==> src/rtl/i2c_arb_pkg.sv <==
// Shared types and constants for the I2C command arbiter.
package i2c_arb_pkg;

  localparam int I2C_ADDR_W = 7;
  localparam int I2C_DATA_W = 8;

  typedef enum logic [1:0] {
    ST_IDLE      = 2'd0,
    ST_ISSUE     = 2'd1,
    ST_WAIT_DONE = 2'd2,
    ST_RESP      = 2'd3
  } arb_state_e;

  localparam logic [1:0] ERR_OK      = 2'b00;
  localparam logic [1:0] ERR_NACK    = 2'b01;
  localparam logic [1:0] ERR_TIMEOUT = 2'b10;

endpackage

==> src/rtl/i2c_arb_rr.sv <==
// Two-way round-robin pick: a lone requester always wins, a tie goes to the
// requester that was not granted last.
module i2c_arb_rr (
  input  logic [1:0] i_valid,
  input  logic       i_lg,
  output logic       o_grant,
  output logic       o_any
);

  assign o_any   = |i_valid;
  assign o_grant = (&i_valid) ? ~i_lg : i_valid[1];

endmodule

==> src/rtl/i2c_cmd_arbiter.sv <==
// Two-requester arbiter/sequencer in front of the single I2C master engine.
// Optional build macro: I2C_ARB_TIMEOUT_EN adds the WAIT_DONE timeout counter.
//
// state        | meaning
// -------------+------------------------------------------------------------
// ST_IDLE      | ready offered to the round-robin winner, waiting for a command
// ST_ISSUE     | command latched, waiting for m_busy=0 to pulse m_start
// ST_WAIT_DONE | engine running, waiting for m_done (or timeout)
// ST_RESP      | response held on the owner's channel until taken
module i2c_cmd_arbiter
  import i2c_arb_pkg::*;
#(
  parameter int unsigned TIMEOUT_CYCLES = 65535,
  parameter int unsigned TO_W           = 16
) (
  input  logic                  clk,
  input  logic                  res_n,
  input  logic                  req0_valid,
  output logic                  req0_ready,
  input  logic [I2C_ADDR_W-1:0] req0_addr,
  input  logic                  req0_rw,
  input  logic [I2C_DATA_W-1:0] req0_wdata,
  input  logic                  req1_valid,
  output logic                  req1_ready,
  input  logic [I2C_ADDR_W-1:0] req1_addr,
  input  logic                  req1_rw,
  input  logic [I2C_DATA_W-1:0] req1_wdata,
  output logic                  rsp0_valid,
  input  logic                  rsp0_ready,
  output logic                  rsp1_valid,
  input  logic                  rsp1_ready,
  output logic [I2C_DATA_W-1:0] rsp_rdata,
  output logic [1:0]            rsp_err,
  output logic                  m_start,
  output logic [I2C_ADDR_W-1:0] m_addr,
  output logic                  m_rw,
  output logic [I2C_DATA_W-1:0] m_wdata,
  input  logic                  m_busy,
  input  logic                  m_done,
  input  logic                  m_nack,
  input  logic [I2C_DATA_W-1:0] m_rdata
);

  if ((TIMEOUT_CYCLES < 2) || ((TIMEOUT_CYCLES >> TO_W) != 0)) begin : g_bad_cfg
    $error("i2c_cmd_arbiter: TIMEOUT_CYCLES must be >= 2 and fit in TO_W bits");
  end

  arb_state_e            r_state;
  logic                  r_lg;
  logic                  r_owner;
  logic [I2C_ADDR_W-1:0] r_addr;
  logic                  r_rw;
  logic [I2C_DATA_W-1:0] r_wdata;
  logic [I2C_DATA_W-1:0] r_rdata;
  logic [1:0]            r_err;

  logic w_grant;
  logic w_any;
  logic w_rsp_take;
  logic w_to_hit;

  i2c_arb_rr u_rr (
    .i_valid ({req1_valid, req0_valid}),
    .i_lg    (r_lg),
    .o_grant (w_grant),
    .o_any   (w_any)
  );

  assign req0_ready = (r_state == ST_IDLE) && w_any && !w_grant;
  assign req1_ready = (r_state == ST_IDLE) && w_any &&  w_grant;

  // m_start is combinational so it fires in the same cycle the engine frees up.
  assign m_start    = (r_state == ST_ISSUE) && !m_busy;
  assign rsp0_valid = (r_state == ST_RESP) && !r_owner;
  assign rsp1_valid = (r_state == ST_RESP) &&  r_owner;
  assign w_rsp_take = r_owner ? rsp1_ready : rsp0_ready;

  assign m_addr    = r_addr;
  assign m_rw      = r_rw;
  assign m_wdata   = r_wdata;
  assign rsp_rdata = r_rdata;
  assign rsp_err   = r_err;

`ifdef I2C_ARB_TIMEOUT_EN
  // Hit fires in the cycle where the post-increment count reaches TIMEOUT_CYCLES-1,
  // so the timeout response appears TIMEOUT_CYCLES cycles after m_start.
  localparam logic [TO_W-1:0] TO_HIT = TO_W'(TIMEOUT_CYCLES - 2);
  logic [TO_W-1:0] r_to_cnt;

  // Timeout counter: cleared on m_start, counts every WAIT_DONE cycle.
  always_ff @(posedge clk or negedge res_n) begin
    if (!res_n) begin
      r_to_cnt <= '0;
    end else if (m_start) begin
      r_to_cnt <= '0;
    end else if (r_state == ST_WAIT_DONE) begin
      r_to_cnt <= r_to_cnt + 1'b1;
    end
  end

  assign w_to_hit = (r_state == ST_WAIT_DONE) && (r_to_cnt == TO_HIT);
`else
  assign w_to_hit = 1'b0;
`endif

  // Main sequencer: accept, issue, wait for completion, hand back the response.
  always_ff @(posedge clk or negedge res_n) begin
    if (!res_n) begin
      r_state <= ST_IDLE;
      r_lg    <= 1'b1;
      r_owner <= 1'b0;
      r_addr  <= '0;
      r_rw    <= 1'b0;
      r_wdata <= '0;
      r_rdata <= '0;
      r_err   <= ERR_OK;
    end else begin
      case (r_state)
        ST_IDLE: begin
          if (w_any) begin
            r_owner <= w_grant;
            r_lg    <= w_grant;
            r_addr  <= w_grant ? req1_addr  : req0_addr;
            r_rw    <= w_grant ? req1_rw    : req0_rw;
            r_wdata <= w_grant ? req1_wdata : req0_wdata;
            r_state <= ST_ISSUE;
          end
        end
        ST_ISSUE: begin
          if (!m_busy) r_state <= ST_WAIT_DONE;
        end
        ST_WAIT_DONE: begin
          if (m_done) begin
            r_rdata <= m_rdata;
            r_err   <= m_nack ? ERR_NACK : ERR_OK;
            r_state <= ST_RESP;
          end else if (w_to_hit) begin
            r_rdata <= '0;
            r_err   <= ERR_TIMEOUT;
            r_state <= ST_RESP;
          end
        end
        ST_RESP: begin
          if (w_rsp_take) r_state <= ST_IDLE;
        end
        default: r_state <= ST_IDLE;
      endcase
    end
  end

endmodule

==> config.mk <==
export PLATFORM = asap7
export DESIGN_NAME = i2c_cmd_arbiter
export DESIGN_NICKNAME = d
export VERILOG_FILES = /design/src/rtl/i2c_arb_pkg.sv /design/src/rtl/i2c_arb_rr.sv /design/src/rtl/i2c_cmd_arbiter.sv
export SDC_FILE = /design/constraint.sdc
export NUM_CORES = 1
export LEC_CHECK = 0
export ABC_AREA = 0
export BUFFER_PORTS_ARGS = -buffer_cell BUFx3_ASAP7_75t_R
export CORE_AREA = 1 1 6.3 9.1
export CORNER = TC
export DETAILED_ROUTE_END_ITERATION = 8
export DIE_AREA = 0 0 7.3 10.1
export HOLD_SLACK_MARGIN = 6.0
export PLACE_DENSITY = 0.83
export SYNTH_ARGS = -nofsm -noshare
export SYNTH_HDL_FRONTEND = slang
export SYNTH_SLANG_ARGS = --single-unit
==> constraint.sdc <==
# times in ps, capacitances in fF
create_clock -name clk -period 690 [get_ports clk]
set_input_delay 138 -clock clk [delete_from_list [all_inputs] [get_ports clk]]
set_output_delay 138 -clock clk [all_outputs]
set_load 5 [all_outputs]
==> asap7_excerpts/config.mk <==
# From asap7/config.mk (excerpt)
# The design's config.mk overrides what is set with ?=.
export DONT_USE_CELLS          = *x1p*_ASAP7* *xp*_ASAP7*
export DONT_USE_CELLS          += SDF* ICG*
export IO_PLACER_H             ?= M4
export IO_PLACER_V             ?= M5
export PLACE_DENSITY ?= 0.60
export MIN_ROUTING_LAYER       ?= M2
export MIN_CLK_ROUTING_LAYER   ?= M4
export MAX_ROUTING_LAYER       ?= M7
==> asap7_excerpts/tech.lef <==
# From asap7/lef/asap7_tech_1x_201209.lef (excerpt)
LAYER M2
  TYPE ROUTING ;
  DIRECTION HORIZONTAL ;
  WIDTH 0.018 ;
  PITCH 0.045 0.036 ;
END M2
LAYER M3
  TYPE ROUTING ;
  DIRECTION VERTICAL ;
  PITCH 0.036 ;
  WIDTH 0.018 ;
END M3
LAYER M4
  TYPE ROUTING ;
  DIRECTION HORIZONTAL ;
  PITCH 0.048 ;
  WIDTH 0.024 ;
END M4
LAYER M5
  TYPE ROUTING ;
  DIRECTION VERTICAL ;
  PITCH 0.048 ;
  WIDTH 0.024 ;
END M5
LAYER M6
  TYPE ROUTING ;
  DIRECTION HORIZONTAL ;
  PITCH 0.064 ;
  WIDTH 0.032 ;
END M6
LAYER M7
  TYPE ROUTING ;
  DIRECTION VERTICAL ;
  PITCH 0.064 ;
  WIDTH 0.032 ;
  TYPE ROUTING ;
  DIRECTION VERTICAL ;
END M7
# From asap7/lef/asap7sc7p5t_28_R_1x_220121a.lef (excerpt)
SITE asap7sc7p5t
  CLASS CORE ;
  SIZE 0.054 BY 0.270 ;
END asap7sc7p5t
==> asap7_excerpts/setRC.tcl <==
# From asap7/setRC.tcl (excerpt)
# kohm/um and fF/um, for estimates until the routed wires are extracted.
set_layer_rc -layer M2 -resistance 4.62311E-02 -capacitance 1.84542E-01
set_layer_rc -layer M3 -resistance 3.63251E-02 -capacitance 1.53955E-01
set_layer_rc -layer M4 -resistance 2.03083E-02 -capacitance 1.89434E-01
set_layer_rc -layer M5 -resistance 1.93005E-02 -capacitance 1.71593E-01
set_layer_rc -layer M6 -resistance 1.18619E-02 -capacitance 1.76146E-01
set_layer_rc -layer M7 -resistance 1.25311E-02 -capacitance 1.47030E-01
set_wire_rc -signal -resistance 3.23151E-02 -capacitance 1.73323E-01
set_wire_rc -clock -resistance 5.13971E-02 -capacitance 1.44549E-01
==> asap7_excerpts/cells.lib <==
/* Excerpt of the cell library that the flow read, with its values unchanged. Cells: for some kinds
   of gate, the type with the most instances after synthesis of the first run. Some cells of the
   worst setup path after layout of the first run are included. Some of that path's arcs have their
   delay table, in full. The other tables are samples, cut to their first index points. Units and
   nominal conditions, the same in each file, are given once. Everything else is left out. */
/* asap7/lib/NLDM/asap7sc7p5t_AO_RVT_TT_nldm_211120.lib.gz */
library (asap7sc7p5t_AO_RVT_TT_nldm_211120) {
  delay_model : table_lookup;
  capacitive_load_unit (1,ff);
  leakage_power_unit : "1pW";
  time_unit : "1ps";
  voltage_unit : "1V";
  nom_temperature : 25;
  nom_voltage : 0.7;
  operating_conditions (PVT_0P7V_25C) {
    process : 1;
    temperature : 25;
    voltage : 0.7;
  }
  cell (AO222x2_ASAP7_75t_R) {
    area : 0.17496;
    leakage_power () {
      value : 205.099;
    }
    pin (Y) {
      direction : output;
      function : "(A1 * A2) + (B1 * B2) + (C1 * C2)";
    }
    pin (A1) {
      direction : input;
      capacitance : 0.547959;
    }
    pin (A2) {
      direction : input;
      capacitance : 0.514666;
    }
    pin (B1) {
      direction : input;
      capacitance : 0.544398;
    }
    pin (B2) {
      direction : input;
      capacitance : 0.499046;
    }
    pin (C1) {
      direction : input;
      capacitance : 0.589144;
    }
    pin (C2) {
      direction : input;
      capacitance : 0.545787;
    }
  }
}
/* asap7/lib/NLDM/asap7sc7p5t_INVBUF_RVT_TT_nldm_220122.lib.gz */
library (asap7sc7p5t_INVBUF_RVT_TT_nldm_211120) {
  lu_table_template (delay_template_7x7_x1) {
    variable_1 : input_net_transition;
    variable_2 : total_output_net_capacitance;
  }
  cell (BUFx3_ASAP7_75t_R) {
    area : 0.08748;
    pin (Y) {
      direction : output;
      function : "A";
      timing () {
        related_pin : "A";
        timing_sense : positive_unate;
        timing_type : combinational;
        cell_fall (delay_template_7x7_x1) {
          index_1 ("5, 10, 20, 40, 80, 160, 320");
          index_2 ("1.44, 2.88, 5.76, 11.52, 23.04, 46.08, 92.16");
          values ( \
            "16.6395, 18.8667, 22.6254, 29.2754, 41.9648, 67.0208, 116.975", \
            "18.3329, 20.5664, 24.3236, 30.9962, 43.6936, 68.7655, 118.733", \
            "22.0225, 24.2364, 27.9728, 34.4761, 47.1618, 72.2073, 122.171", \
            "28.2286, 30.5576, 34.4179, 41.1153, 53.6814, 78.6843, 128.637", \
            "36.802, 39.3076, 43.3931, 50.3196, 63.009, 88.0221, 137.98", \
            "48.5232, 51.374, 55.7983, 62.9923, 75.8811, 100.929, 150.946", \
            "64.3952, 67.6884, 72.6856, 80.5673, 93.6845, 118.575, 168.232" \
          );
        }
      }
    }
    pin (A) {
      direction : input;
      capacitance : 0.62959;
    }
  }
  cell (INVx1_ASAP7_75t_R) {
    area : 0.04374;
    leakage_power () {
      value : 51.1588;
    }
    pin (Y) {
      direction : output;
      function : "!A";
    }
    pin (A) {
      direction : input;
      capacitance : 0.619928;
    }
  }
}
/* asap7/lib/NLDM/asap7sc7p5t_SEQ_RVT_TT_nldm_220123.lib */
library (asap7sc7p5t_SEQ_RVT_TT_nldm_220123) {
  power_lut_template (passive_power_template_7x1) {
    variable_1 : input_transition_time;
  }
  cell (DFFASRHQNx1_ASAP7_75t_R) {
    area : 0.37908;
    leakage_power () {
      value : 288.555;
    }
    pin (QN) {
      direction : output;
      function : "IQN";
    }
    pin (CLK) {
      direction : input;
      capacitance : 0.462899;
      internal_power () {
        when : "(!D * !RESETN * !SETN * !QN)";
        rise_power (passive_power_template_7x1) {
          index_1 ("5, 10, 20");
          values ( \
            "0.267014, 0.264108, 0.259228" \
          );
        }
      }
    }
    pin (D) {
      direction : input;
      capacitance : 0.561679;
    }
    pin (RESETN) {
      direction : input;
      capacitance : 0.73979;
    }
    pin (SETN) {
      direction : input;
      capacitance : 1.07945;
    }
    ff (IQN,IQNN) {
      clear : "!SETN";
      clocked_on : "CLK";
      next_state : "!D";
      preset : "!RESETN";
    }
  }
}
/* asap7/lib/NLDM/asap7sc7p5t_SIMPLE_RVT_TT_nldm_211120.lib.gz */
library (asap7sc7p5t_SIMPLE_RVT_TT_nldm_211120) {
  lu_table_template (delay_template_7x7_x1) {
    variable_1 : input_net_transition;
    variable_2 : total_output_net_capacitance;
  }
  cell (AND3x1_ASAP7_75t_R) {
    area : 0.08748;
    leakage_power () {
      value : 100.76;
    }
    pin (Y) {
      direction : output;
      function : "(A * B * C)";
    }
    pin (A) {
      direction : input;
      capacitance : 0.589755;
    }
    pin (B) {
      direction : input;
      capacitance : 0.553015;
    }
    pin (C) {
      direction : input;
      capacitance : 0.55229;
    }
  }
  cell (AND4x1_ASAP7_75t_R) {
    area : 0.10206;
    pin (Y) {
      direction : output;
      function : "(A * B * C * D)";
      timing () {
        related_pin : "D";
        timing_sense : positive_unate;
        timing_type : combinational;
        cell_rise (delay_template_7x7_x1) {
          index_1 ("5, 10, 20, 40, 80, 160, 320");
          index_2 ("0.72, 1.44, 2.88, 5.76, 11.52, 23.04, 46.08");
          values ( \
            "29.5886, 33.749, 40.7354, 53.0173, 76.1411, 121.677, 212.504", \
            "30.4969, 34.6569, 41.6379, 53.9234, 77.0467, 122.586, 213.414", \
            "32.0554, 36.2086, 43.1849, 55.4628, 78.6047, 124.145, 214.974", \
            "34.6562, 38.8643, 45.865, 58.1706, 81.3226, 126.866, 217.701", \
            "38.5655, 42.8539, 50.0161, 62.5208, 85.8363, 131.424, 222.226", \
            "44.3207, 48.7929, 56.1568, 68.806, 92.2608, 138.17, 229.015", \
            "52.2976, 57.1565, 64.9363, 77.9742, 101.703, 147.589, 238.849" \
          );
        }
      }
    }
    pin (A) {
      direction : input;
      capacitance : 0.59462;
    }
    pin (B) {
      direction : input;
      capacitance : 0.552521;
    }
    pin (C) {
      direction : input;
      capacitance : 0.549304;
    }
    pin (D) {
      direction : input;
      capacitance : 0.567779;
    }
  }
  cell (NOR2x1_ASAP7_75t_R) {
    area : 0.08748;
    leakage_power () {
      value : 82.0628;
    }
    pin (Y) {
      direction : output;
      function : "(!A * !B)";
    }
    pin (A) {
      direction : input;
      capacitance : 1.00136;
    }
    pin (B) {
      direction : input;
      capacitance : 1.01718;
    }
  }
}
## The excerpt's cells in the synthesized netlist of the first run

Cells by type:

| library cell | number | area of all instances (um2) |
|---|---|---|
| DFFASRHQNx1 | 29 | 10.993 |
| INVx1 | 29 | 1.268 |
| AO222x2 | 16 | 2.799 |
| NOR2x1 | 9 | 0.787 |
| AND3x1 | 4 | 0.350 |
| AND4x1 | 1 | 0.102 |
| BUFx3 | 1 | 0.087 |
| types not in the excerpt (17) | 35 | 3.558 |
| total | 124 | 19.945 |

## Slew, load and delay along the final worst setup path of the first run

Loads are pin plus wire capacitance. Wire resistance can move a delay away from a plain table lookup.

| start of the path | value |
|---|---|
| path kind | input-to-output |
| arrival at the input port | 138.0 ps |

Arc by arc:

| library cell | pins | edges | wire delay to the input (ps) | slew at the input (ps) | fanout | output load (fF) | arc delay (ps) |
|---|---|---|---|---|---|---|---|
| BUFx3 | A to Y | fall to fall | 0.0 | 0.1 | 4 | 2.92 | 17.2 |
| NAND2x1 | B to Y | fall to rise | 0.1 | 11.4 | 1 | 0.67 | 10.4 |
| AND4x1 | D to Y | rise to rise | 0.1 | 13.8 | 19 | 13.08 | 83.2 |
| BUFx3 | A to Y | rise to rise | 1.3 | 125.8 | 1 | 5.23 | 44.1 |

| at the end point | value |
|---|---|
| arrival | 295.0 ps |
| data required time | 552.0 ps |
| slack | 257.0 ps |

==> results of run 1 <==
area by class of cell:
class	count	area, µm²
well taps	58	1.69
tie cells	30	1.31
multi-input cells	54	6.28
flip-flops and latches	29	11.0
fillers	211	11.6
repair buffers	78	6.82
inverters	32	1.49
clock buffers	8	0.846
cell families after synthesis:
kind of cell / share of synthesized area
buf+inv: 0.129
simple gates: 0.0943
other cells: 0.00439
compound gates: 0.221
flops: 0.551
power breakdown:
group	switching [mW]	leakage [nW]	internal (mW)
clock network	0.0164	1.02	0.0208
registers	0.0152	4.96	0.0842
logic	0.0889	14.1	0.0750
sequential cells by signal, indices dropped and copies added (netlist names):
register and count:
rsp_err 1, r_owner 1, rsp_rdata 8, m_addr 7
m_rw 1, m_wdata 8, r_state 2, r_lg 1
critical path: stages:
cell                 delay, ps
BUFx3_ASAP7_75t_R           17
NAND2x1_ASAP7_75t_R         10
AND4x1_ASAP7_75t_R          83
BUFx3_ASAP7_75t_R           44
path summary, 6_finish.rpt:
| kind | start | to | cells after the start |
|---|---|---|---|
| min reg2reg | m_addr[5]$_DFFE_PN0P_ | m_addr[5]$_DFFE_PN0P_ | 2 |
| max | req0_valid | req1_ready | 4 |
| min | m_addr[5]$_DFFE_PN0P_ | m_addr[5]$_DFFE_PN0P_ | 2 |
| max reg2reg | r_state[1]$_DFFE_PN0P_ | rsp_rdata[7]$_DFFE_PN0P_ | 3 |
| min in group asynchronous | res_n | m_wdata[1]$_DFFE_PN0P_ | 1 |
| max in group asynchronous | res_n | r_lg$_DFFE_PN1P_ | 1 |
per-layer routing:
layer | global-route usage | vias to the layer above | share of wire
M1 | - | 605 | -
M3 | 0.145 | 124 | 0.45
M2 | 0.137 | 806 | 0.28
M5 | 0.0680 | 0 | 0.14
M7 | 0 | - | 0
M6 | 0 | 0 | 0
M4 | 0.0439 | 54 | 0.12
synthesized netlist by cell type (all sizes together) (2+ instances only):
| library cell | n | area [µm²] |
|---|---|---|
| AND3 | 4 | 0.350 |
| AND4 | 2 | 0.219 |
| AO21 | 14 | 1.24 |
| AO222 | 16 | 2.80 |
| BUF | 7 | 1.09 |
| DFFASRHQN | 29 | 11.0 |
| INV | 32 | 1.49 |
| NAND2 | 4 | 0.350 |
| NOR2 | 9 | 0.787 |
| OR3 | 2 | 0.175 |
metrics by stage:
stage / area [µm²] / utilization
3_5_place_dp: 28.6 / 0.697
3_3_place_gp: 28.6 / 0.697
4_1_cts: 29.4 / 0.718
6_report: 29.4 / 0.718
5_1_grt: 29.4 / 0.718
2_1_floorplan: 21.2 / -
==> results summary, run 1 <==
Entering global routing, the biggest net connects 30 pins. The cts-stage hold buffer count came out at 0. The number of nets in the finished design came out at 279. The per-instance average area after synthesis came out at between 0.15 and 0.2 µm².

The average routed wire per standard cell is 1.56 µm. The cell count after synthesis is between 100 and 150. The number of slew-limit violations in the final report was 0. The routed design could run at a clock period as short as 433 ps. The cell area that synthesis handed to floorplanning was 19.9 µm².

In the global route stage, overall resource usage came out at 0.0790. The post-detailed-route via-to-cell ratio came out at around 5.5. The routed layout has 1589 vias. The data required time at the worst endpoint came out at approximately 550 ps. The total negative slack came out at 0 ps. The cell row count came out at 29. The most used flip-flop cell after synthesis is DFFASRHQNx1_ASAP7_75t_R. The setup slack of the most critical reg-to-reg path is 428 ps. The first-pass GRT wire length is 709 µm. The number of clock sinks seen by CTS is 29. The number of buffers on the longest clock path came out at 2. In this run the standard cell core region covers 41.0 µm². The number of warnings issued by yosys is 1. The clock reaches the later pin of the worst-skew pair after ~49 ps. The die width came out at between 7 and 8 µm. The number of cells after detailed placement came out at 281. The worst setup path is captured at an output pin. The count of different cell masters after synthesis came out at 24. The tightest min-delay check is of the flip-flop to flip-flop type.

The run finished with clean final reports. The total overflow left after global routing is 0. The max capacitance violation total came out at 0. The post-route clock period utilization is 0.628. Relative to the synthesized area, the layout overhead comes to 47.6%. Gates resized during post-CTS repair numbered 0.

The post-synthesis register bit count is 29. The wire length on M2 came out at 126 µm. TritonCTS built the clock tree. The worst voltage drop across the vdd grid is 3710 µV. The post-layout total power came out at 0.300 mW. The pre-antenna-repair detailed-routing pass consisted of 3 iterations.

The number of antenna diodes is 0. The fraction of the yosys area taken by sequential cells came out at 0.551. After clock tree synthesis, the clock-pin slew on the worst setup and hold paths is approximately 26 ps. The total power divided by cell area is about 10000 mW/mm².

After detailed routing, the number of remaining DRC violations is 0. The floorplan die area came out at roughly 74 µm². In this run the static leakage power is 20.0 nW.

The initial cell density of the core came out at 0.486. The pre-CTS worst setup slack is between 200 and 300 ps. The wire length reported by the detailed router is 450 µm.

Input and output buffers added on the ports amount to 78. In this run the count of I/O pins placed on the die edge is 80. The post-CTS setup buffer count came out at 0. The post-route antenna net violation count came out at 0. The final setup skew is 3.48 ps.

The last weighted congestion value of the routability-driven placer is 0.536. Setup repair after global routing left no endpoint under its margin. The library cells used most frequently in the layout, excluding fill and tap cells, are BUFx3_ASAP7_75t_R, INVx1_ASAP7_75t_R, DFFASRHQNx1_ASAP7_75t_R, TIEHIx1_ASAP7_75t_R, AO222x2_ASAP7_75t_R. For the pin with the worst max-slew slack, the measured transition is 152 ps. The die boundary height came out at 10.1 µm.

The first-iteration detailed-routing DRC count came out at 31. The leading cell type in the layout, fill and taps excluded is BUFx3_ASAP7_75t_R. For the worst setup path, the data arrival time is 295 ps. In the detailed route, the total length drawn on M3 is 204 µm. The total setup violations reported at the end of the flow came out at 0. The fraction of layout instances using a drive strength above 1 is 0.476. STA classifies the critical path startpoint as a primary input.

Clock tree synthesis inserted a total of 5 buffers. The fraction of registers with async set/reset came out at 1.00. The hold violation count in the final report is 0. The cell sitting at the root of the clock tree is a BUFx2_ASAP7_75t_R. The via count of the first global-routing pass is 1612. The filler-free cell count of the finished design came out at 289. The total half-perimeter wirelength after legalization and detailed placement came out at 378 µm.

The worst path meets setup with 257 ps of slack. The highest achievable clock rate is 2.31 GHz. The maximum fanout along the worst path is 19. The H-tree depth reported by CTS is 2. Hold timing on the final database bottoms out at a slack of 74.7 ps.

The setup path with the least slack is of type primary input to output pin. The worst pin sits at a relative slew slack of 0.525. The routed length on M4 is 55 µm.
(Power assumes the default switching activity.)
==> run 2, diff against run 1 <==
--- a/config.mk
+++ b/config.mk
@@ -7,12 +7,12 @@
 export LEC_CHECK = 0
 export ABC_AREA = 0
 export BUFFER_PORTS_ARGS = -buffer_cell BUFx3_ASAP7_75t_R
-export CORE_AREA = 1 1 6.3 9.1
+export CORE_AREA = 1 1 6.8 9.8
 export CORNER = TC
 export DETAILED_ROUTE_END_ITERATION = 8
-export DIE_AREA = 0 0 7.3 10.1
+export DIE_AREA = 0 0 7.8 10.8
 export HOLD_SLACK_MARGIN = 6.0
-export PLACE_DENSITY = 0.83
+export PLACE_DENSITY = 0.75
 export SYNTH_ARGS = -nofsm -noshare
 export SYNTH_HDL_FRONTEND = slang
 export SYNTH_SLANG_ARGS = --single-unit
==> constraint.sdc (replaced) <==
# times in ps, capacitances in fF
create_clock -name clk -period 360 [get_ports clk]
set_input_delay 72 -clock clk [delete_from_list [all_inputs] [get_ports clk]]
set_output_delay 72 -clock clk [all_outputs]
set_load 5 [all_outputs]
==> run 2 against run 1 <==
Die area is 14% higher; setup slack worse by 220 ps; largest power group unchanged; non-clock buffer count rose by 1; flip-flop and latch count stayed put; combinational power grew 92%; first-iteration DRC count decreased by 3.2%; clock power increased by 100%; clock-buffer cell count unchanged; final area grew 1.1%; utilization fell by 12 points.
==> results summary, run 2 (synthesis results as in run 1) <==
In the global route stage, M3 resource usage came out at 0.130. The fraction of layout instances using a drive strength above 1 is 0.478. The HPWL after detailed placement is approximately 380 µm.

The clock group share of total power is 0.131. The worst register-to-register path ends at rsp_rdata[7]$_DFFE_PN0P_. In this run, the number of DRC markers left after iteration 0 of detailed routing was 30. The post-route antenna net violation count is 0. The sequential share of power is 0.327. The actual slew at the worst max-slew pin is 157 ps.

The cell row count is 32. The number of antenna diodes in the final layout is 0. The count of cells in the finished layout, fillers not included, comes to 296. In the global route stage, M2 resource usage came out at 0.113. The library cell used as clock root buffer is BUFx2_ASAP7_75t_R. The post-layout total power came out at 0.581 mW.

The smallest clock period supported by the final layout is computed as 321 ps. The die boundary height came out at 10.8 µm. The initial cell density of the core is 0.403. The core footprint is 49.5 µm². In this run the critical register-to-register path is launched from r_state[1]$_DFFE_PN0P_. Entering global routing, the biggest net connects 30 pins. The last weighted congestion value of the routability-driven placer came out at 0.518. The worst voltage drop across the vdd grid came out at between 7000 and 8000 µV. Setup repair after global routing left no endpoint under its margin. The first-pass GRT wire length came out at 708 µm. Dividing the detail-routed wire length by the instance count gives ~1.5 µm. Fill cells in the final layout number ~280. The data required time at the worst endpoint came out at 288 ps.

The worst-case headroom to the max-slew limit is 0.509. TritonCTS built the clock tree. The number of clock sinks seen by CTS is 29.

The number of cells after detailed placement is 288. Summing all multi-input logic gate instances after layout gives approximately 6.3 µm². The worst-case reg-to-reg path depth is 3. The number of slew-limit violations in the final report came out at 0. The launching element type of the critical path is a flip-flop. The wire length reported by the detailed router came out at 454 µm.

The count of vias placed by the detailed router is 1613. The maximum fanout along the worst path came out at 17. The library cell used most frequently in the layout, excluding fill and tap cells, is BUFx3_ASAP7_75t_R. The area added between synthesis and finish came out at 49.3%. The top-level port count is 80. After routing, the total negative slack on setup checks comes to 0 ps.

The clock input transition at the sequential cells of the worst setup and hold paths came out at between 20 and 30 ps. The post-route clock period utilization is 0.891. The insertion delay to the later sink of the worst-skew pair is 49 ps. The switching share of power is 0.398. The total power divided by cell area is 19500 mW/mm². The floorplan die area is around 84 µm². Data on the critical path arrives at its endpoint at 249 ps. The first-pass iteration count of the detailed router came out at 2. The post-CTS setup buffer count is 0. The top cell types in the final layout, fill and taps aside, are BUFx3_ASAP7_75t_R, INVx1_ASAP7_75t_R, DFFASRHQNx1_ASAP7_75t_R, TIEHIx1_ASAP7_75t_R, AO222x2_ASAP7_75t_R. The post-detailed-route via-to-cell ratio came out at 5.45. In the global route stage, M4 resource usage came out at 0.0369. The H-tree was split into 2 levels.

The global route total overflow came out at 0. The cell leakage power came out at 20.3 nW. The flow ran to the end, and the final reports show no timing, DRC or antenna violations. The cts-stage hold buffer count is 0. The type of the worst setup path is flip-flop to output pin. The combined global-route utilization of all metal layers is 0.0685. The max capacitance violation total is 0.

The highest-utilization routing layer at the global route stage is M3. The class of the worst hold path is primary input to async pin. The source of the critical timing path is r_state[1]$_DFFE_PN0P_.

The setup check on the worst reg-to-reg path leaves a slack of 97 ps. The net load switching power is 0.231 mW. The design internal power came out at 0.350 mW. The highest achievable clock rate is 3.12 GHz. The number of buffers created by CTS is 5. The final setup skew came out at 4.03 ps. The die width is 7.80 µm. The combinational cell fraction of total power is 0.542. The total setup violations reported at the end of the flow came out at 0.

The hold violation count in the final report came out at 0. The element type at the critical path end is an output pin. Registers take 11.0 µm². The clock passes through at most 2 buffers. The number of nets in the finished design is 280. The via count of the first global-routing pass came out at between 1500 and 2000. The DRC violation count after routing came out at 0. The final design utilization is 0.602.

Input and output buffers added on the ports amount to 78. The number of gates resized after CTS came out at 0.
==> run 2: critical path: stages (launching register included) <==
cell and delay, ps:
DFFASRHQNx1_ASAP7_75t_R 89, AND4x2_ASAP7_75t_R 73, BUFx3_ASAP7_75t_R 35
==> run 2: through the flow <==
| step | hold WS, ps | instance area, µm² | worst slack [ps] |
|---|---|---|---|
| detailed placement | 75.6 | 28.9 | 89.4 |
| floorplan | 45.3 | 21.2 | 121 |
| global route | 23.7 | 29.8 | 30.2 |
| CTS | 25.9 | 29.8 | 38.1 |
| global placement | 75.3 | 28.9 | 89.3 |
| finish | 24.4 | 29.8 | 39.4 |
==> run 2: how the worst max path moves through the flow <==
stage,end,slack [ps],cells after the start
6_report,req0_ready,39,2
3_5_place_dp,req0_ready,89,4
3_3_place_gp,req0_ready,89,4
5_1_grt,req0_ready,30,2
2_1_floorplan,req0_ready,121,2
4_1_cts,req0_ready,38,2
==> run 2: layout make-up <==
type,count,share of cell area
Timing Repair Buffer,79,0.232
Tap cell,64,0.0627
Clock buffer,8,0.0309
Sequential cell,29,0.369
Inverter,32,0.0500
Multi-Input combinational cell,54,0.211
Tie cell,30,0.0441
==> run 2: metal layers <==
layer | up-vias | wire, µm
M2 | 830 | 125
M3 | 109 | 214
M1 | 607 | -
M5 | 0 | 66
M6 | 0 | 0
M4 | 67 | 47
M7 | - | 0
==> run 2: power groups by stage <==
stage	sequential, mW	combinational [mW]	clock [mW]
finish	0.190	0.315	0.0759
global route	0.193	0.327	0.0794
CTS	0.191	0.317	0.0772
detailed placement	0.194	0.316	0
global placement	0.193	0.314	0
floorplan	0.191	0.233	0
==> run 3, diff against run 2 <==
--- a/config.mk
+++ b/config.mk
@@ -6,13 +6,14 @@
 export NUM_CORES = 1
 export LEC_CHECK = 0
 export ABC_AREA = 0
+export ABC_CLOCK_PERIOD_IN_PS = 370
 export BUFFER_PORTS_ARGS = -buffer_cell BUFx3_ASAP7_75t_R
-export CORE_AREA = 1 1 6.8 9.8
+export CORE_AREA = 1 1 7.5 7.7
 export CORNER = TC
 export DETAILED_ROUTE_END_ITERATION = 8
-export DIE_AREA = 0 0 7.8 10.8
+export DIE_AREA = 0 0 8.5 8.7
 export HOLD_SLACK_MARGIN = 6.0
-export PLACE_DENSITY = 0.75
+export PLACE_DENSITY = 0.83
 export SYNTH_ARGS = -nofsm -noshare
 export SYNTH_HDL_FRONTEND = slang
 export SYNTH_SLANG_ARGS = --single-unit
==> constraint.sdc (replaced) <==
# times in ps, capacitances in fF
create_clock -name clk -period 370 [get_ports clk]
set_input_delay 74 -clock clk [delete_from_list [all_inputs] [get_ports clk]]
set_output_delay 74 -clock clk [all_outputs]
set_load 5 [all_outputs]
==> run 3 against run 2 <==
Flip-flop and latch count unchanged; non-clock buffer count unchanged; critical path depth did not move; combinational power down 3%; sequential power shrank 3%; first-iteration DRC count is 27% higher; hold slack gained 7.1 ps; clock skew shrank 0.64 ps; cell count is 5.7% lower; die area down 12%; critical path type unchanged; critical endpoint unchanged; largest cell class unchanged; largest power group unchanged.
==> results summary, run 3 (synthesis results as in run 1) <==
The flow ran to the end, and the final reports show no timing, DRC or antenna violations. The clock input transition at the sequential cells of the worst setup and hold paths is 25 ps. The number of buffers created by CTS came out at 5. CTS built an H-tree with a depth of 2. The number of slew-limit violations in the final report is 0. The critical path is of the flip-flop to output pin type. The area of combinational cells with multiple inputs came out at 6.28 µm². The core footprint is 41.6 µm².

At the end of the flow, the number of nets in the layout was 280. The element type at the critical path end is an output pin. The post-CTS setup buffer count is 0.

The worst-case reg-to-reg path depth is 3. The detail route stage leaves a number of antenna-violating nets equal to 0. The number of I/O port buffers came out at 78. The pre-CTS worst setup slack came out at 95.6 ps. The total negative slack is 0 ps.

The library cell used as clock root buffer is BUFx2_ASAP7_75t_R. After detailed routing, the number of remaining DRC violations is 0. For this run, the top clock speed supported by timing is roughly 3.1 GHz.

In the global route stage, overall resource usage came out at 0.0755. The final design utilization came out at 0.696. The average routed wire per standard cell is 1.56 µm. The number of gates resized after CTS is 0. The worst-case headroom to the max-slew limit is 0.512.

The data required time at the worst endpoint came out at 296 ps. The cell leakage power is 19.8 nW. Of the cells placed in the final design, the portion with a size suffix greater than 1 is 0.476. The final-layout fill cell count came out at 237.

The launching element type of the critical path is a flip-flop. The cell row count is 24. The clock net in this run drives a total of 29 sinks. The total power divided by cell area is 18800 mW/mm². The first-pass iteration count of the detailed router came out at 4. Entering global routing, the biggest net connects 30 pins. TritonCTS built the clock tree. The number of buffers on the longest clock path came out at 2. The first global-routing pass estimated just under 700 µm of wire. The wire length reported by the detailed router is 434 µm. The class of the worst hold path is primary input to async pin.

The max capacitance violation total came out at 0. The setup slack of the most critical reg-to-reg path came out at 105 ps. Summing all flip-flop and latch instances after layout gives 11.0 µm². In this run the worst setup path begins at r_state[1]$_DFFE_PN0P_.

The via count of the first global-routing pass came out at roughly 1500. The number of antenna diodes is 0. The total setup violations reported at the end of the flow is 0. The minimum clock period after layout came out at approximately 320 ps. Leaving out fill and tap cells, the most frequent cell in the layout is BUFx3_ASAP7_75t_R.

Following the worst setup path forward leads to its endpoint at req0_ready. The hold violation count in the final report is 0. The total half-perimeter wirelength after legalization and detailed placement came out at around 350 µm. The floorplan die area is 74.0 µm². The area added between synthesis and finish is 45.4%.

The die width is 8.50 µm. The die boundary height came out at 8.70 µm. The endpoint identified for the worst register-to-register timing path is rsp_rdata[7]$_DFFE_PN0P_. For the worst setup path, the data arrival time is 247 ps. The later pin in the worst-skew pair is clocked with a latency of approximately 47 ps. Setup slack closes at 49.4 ps. In the layout the commonest cells are BUFx3_ASAP7_75t_R, INVx1_ASAP7_75t_R, DFFASRHQNx1_ASAP7_75t_R, TIEHIx1_ASAP7_75t_R, AO222x2_ASAP7_75t_R. The count of vias placed by the detailed router came out at around 1600. The worst voltage drop across the vdd grid is 3030 µV.

The initial cell density of the core is 0.479. The congestion estimate from routability-driven global placement came to 0.527. Setup repair after global routing left no endpoint under its margin. In this run, the number of DRC markers left after iteration 0 of detailed routing was 38. In the routed layout, each cell is associated on average with a via count of 5.81.

The cts-stage hold buffer count is 0. At the pin with the least slew margin, the transition time is roughly 160 ps. The top-level port count came out at 80. The maximum fanout along the worst path is 17.

The final setup skew came out at 3.39 ps. The worst reg2reg path startpoint is r_state[1]$_DFFE_PN0P_. The post-route clock period utilization is 0.866. The global route total overflow came out at 0.
## run 3: changes by cell type in the layout (fill, tap and decap cells not counted), sizes merged
cell  delta
BUF      -1
## run 3: layer usage
layer,vias up,wire [µm],global-route usage
M7,-,0,0
M6,0,0,0
M5,0,45,0.0487
M4,54,74,0.0577
M3,146,174,0.117
M2,815,139,0.159
M1,606,-,-
## run 3: cell type report
class                           count  share of cell area
Sequential cell                    29               0.379
Timing Repair Buffer               79               0.238
Multi-Input combinational cell     54               0.217
Inverter                           32              0.0513
Tap cell                           48              0.0483
Tie cell                           30              0.0452
Clock buffer                        7              0.0211
## run 3: where the power goes
part	leakage (nW)	internal [mW]	total, mW	switching, mW
Combinational	14.2	0.141	0.307	0.166
Clock	0.648	0.0254	0.0535	0.0281
Sequential	4.96	0.157	0.185	0.0282
Total	19.8	0.323	0.545	0.222
## run 3: stage by stage
| step | std cells | hold WS [ps] | power (mW) | area (µm²) |
|---|---|---|---|---|
| floorplan | 152 | 47.3 | 0.412 | 21.2 |
| global placement | 272 | 75.4 | 0.493 | 28.4 |
| detailed placement | 272 | 75.7 | 0.495 | 28.4 |
| CTS | 279 | 30.9 | 0.548 | 29.0 |
| global route | 279 | 30.0 | 0.563 | 29.0 |
| finish | 279 | 31.5 | 0.545 | 29.0 |
## run 3: how the worst min path moves through the flow
stage / start / cells past startpoint / to
global route: res_n / 1 / rsp_rdata[6]$_DFFE_PN0P_
global placement: m_addr[2]$_DFFE_PN0P_ / 2 / m_addr[2]$_DFFE_PN0P_
floorplan: res_n / 0 / r_lg$_DFFE_PN1P_
finish: res_n / 1 / rsp_rdata[6]$_DFFE_PN0P_
CTS: res_n / 1 / m_addr[6]$_DFFE_PN0P_
detailed placement: m_addr[2]$_DFFE_PN0P_ / 2 / m_addr[2]$_DFFE_PN0P_
## run 3: worst max-delay path, cell delays in order (launching register included)
cell                     delay [ps]
DFFASRHQNx1_ASAP7_75t_R          89
AND4x2_ASAP7_75t_R               73
BUFx3_ASAP7_75t_R                35
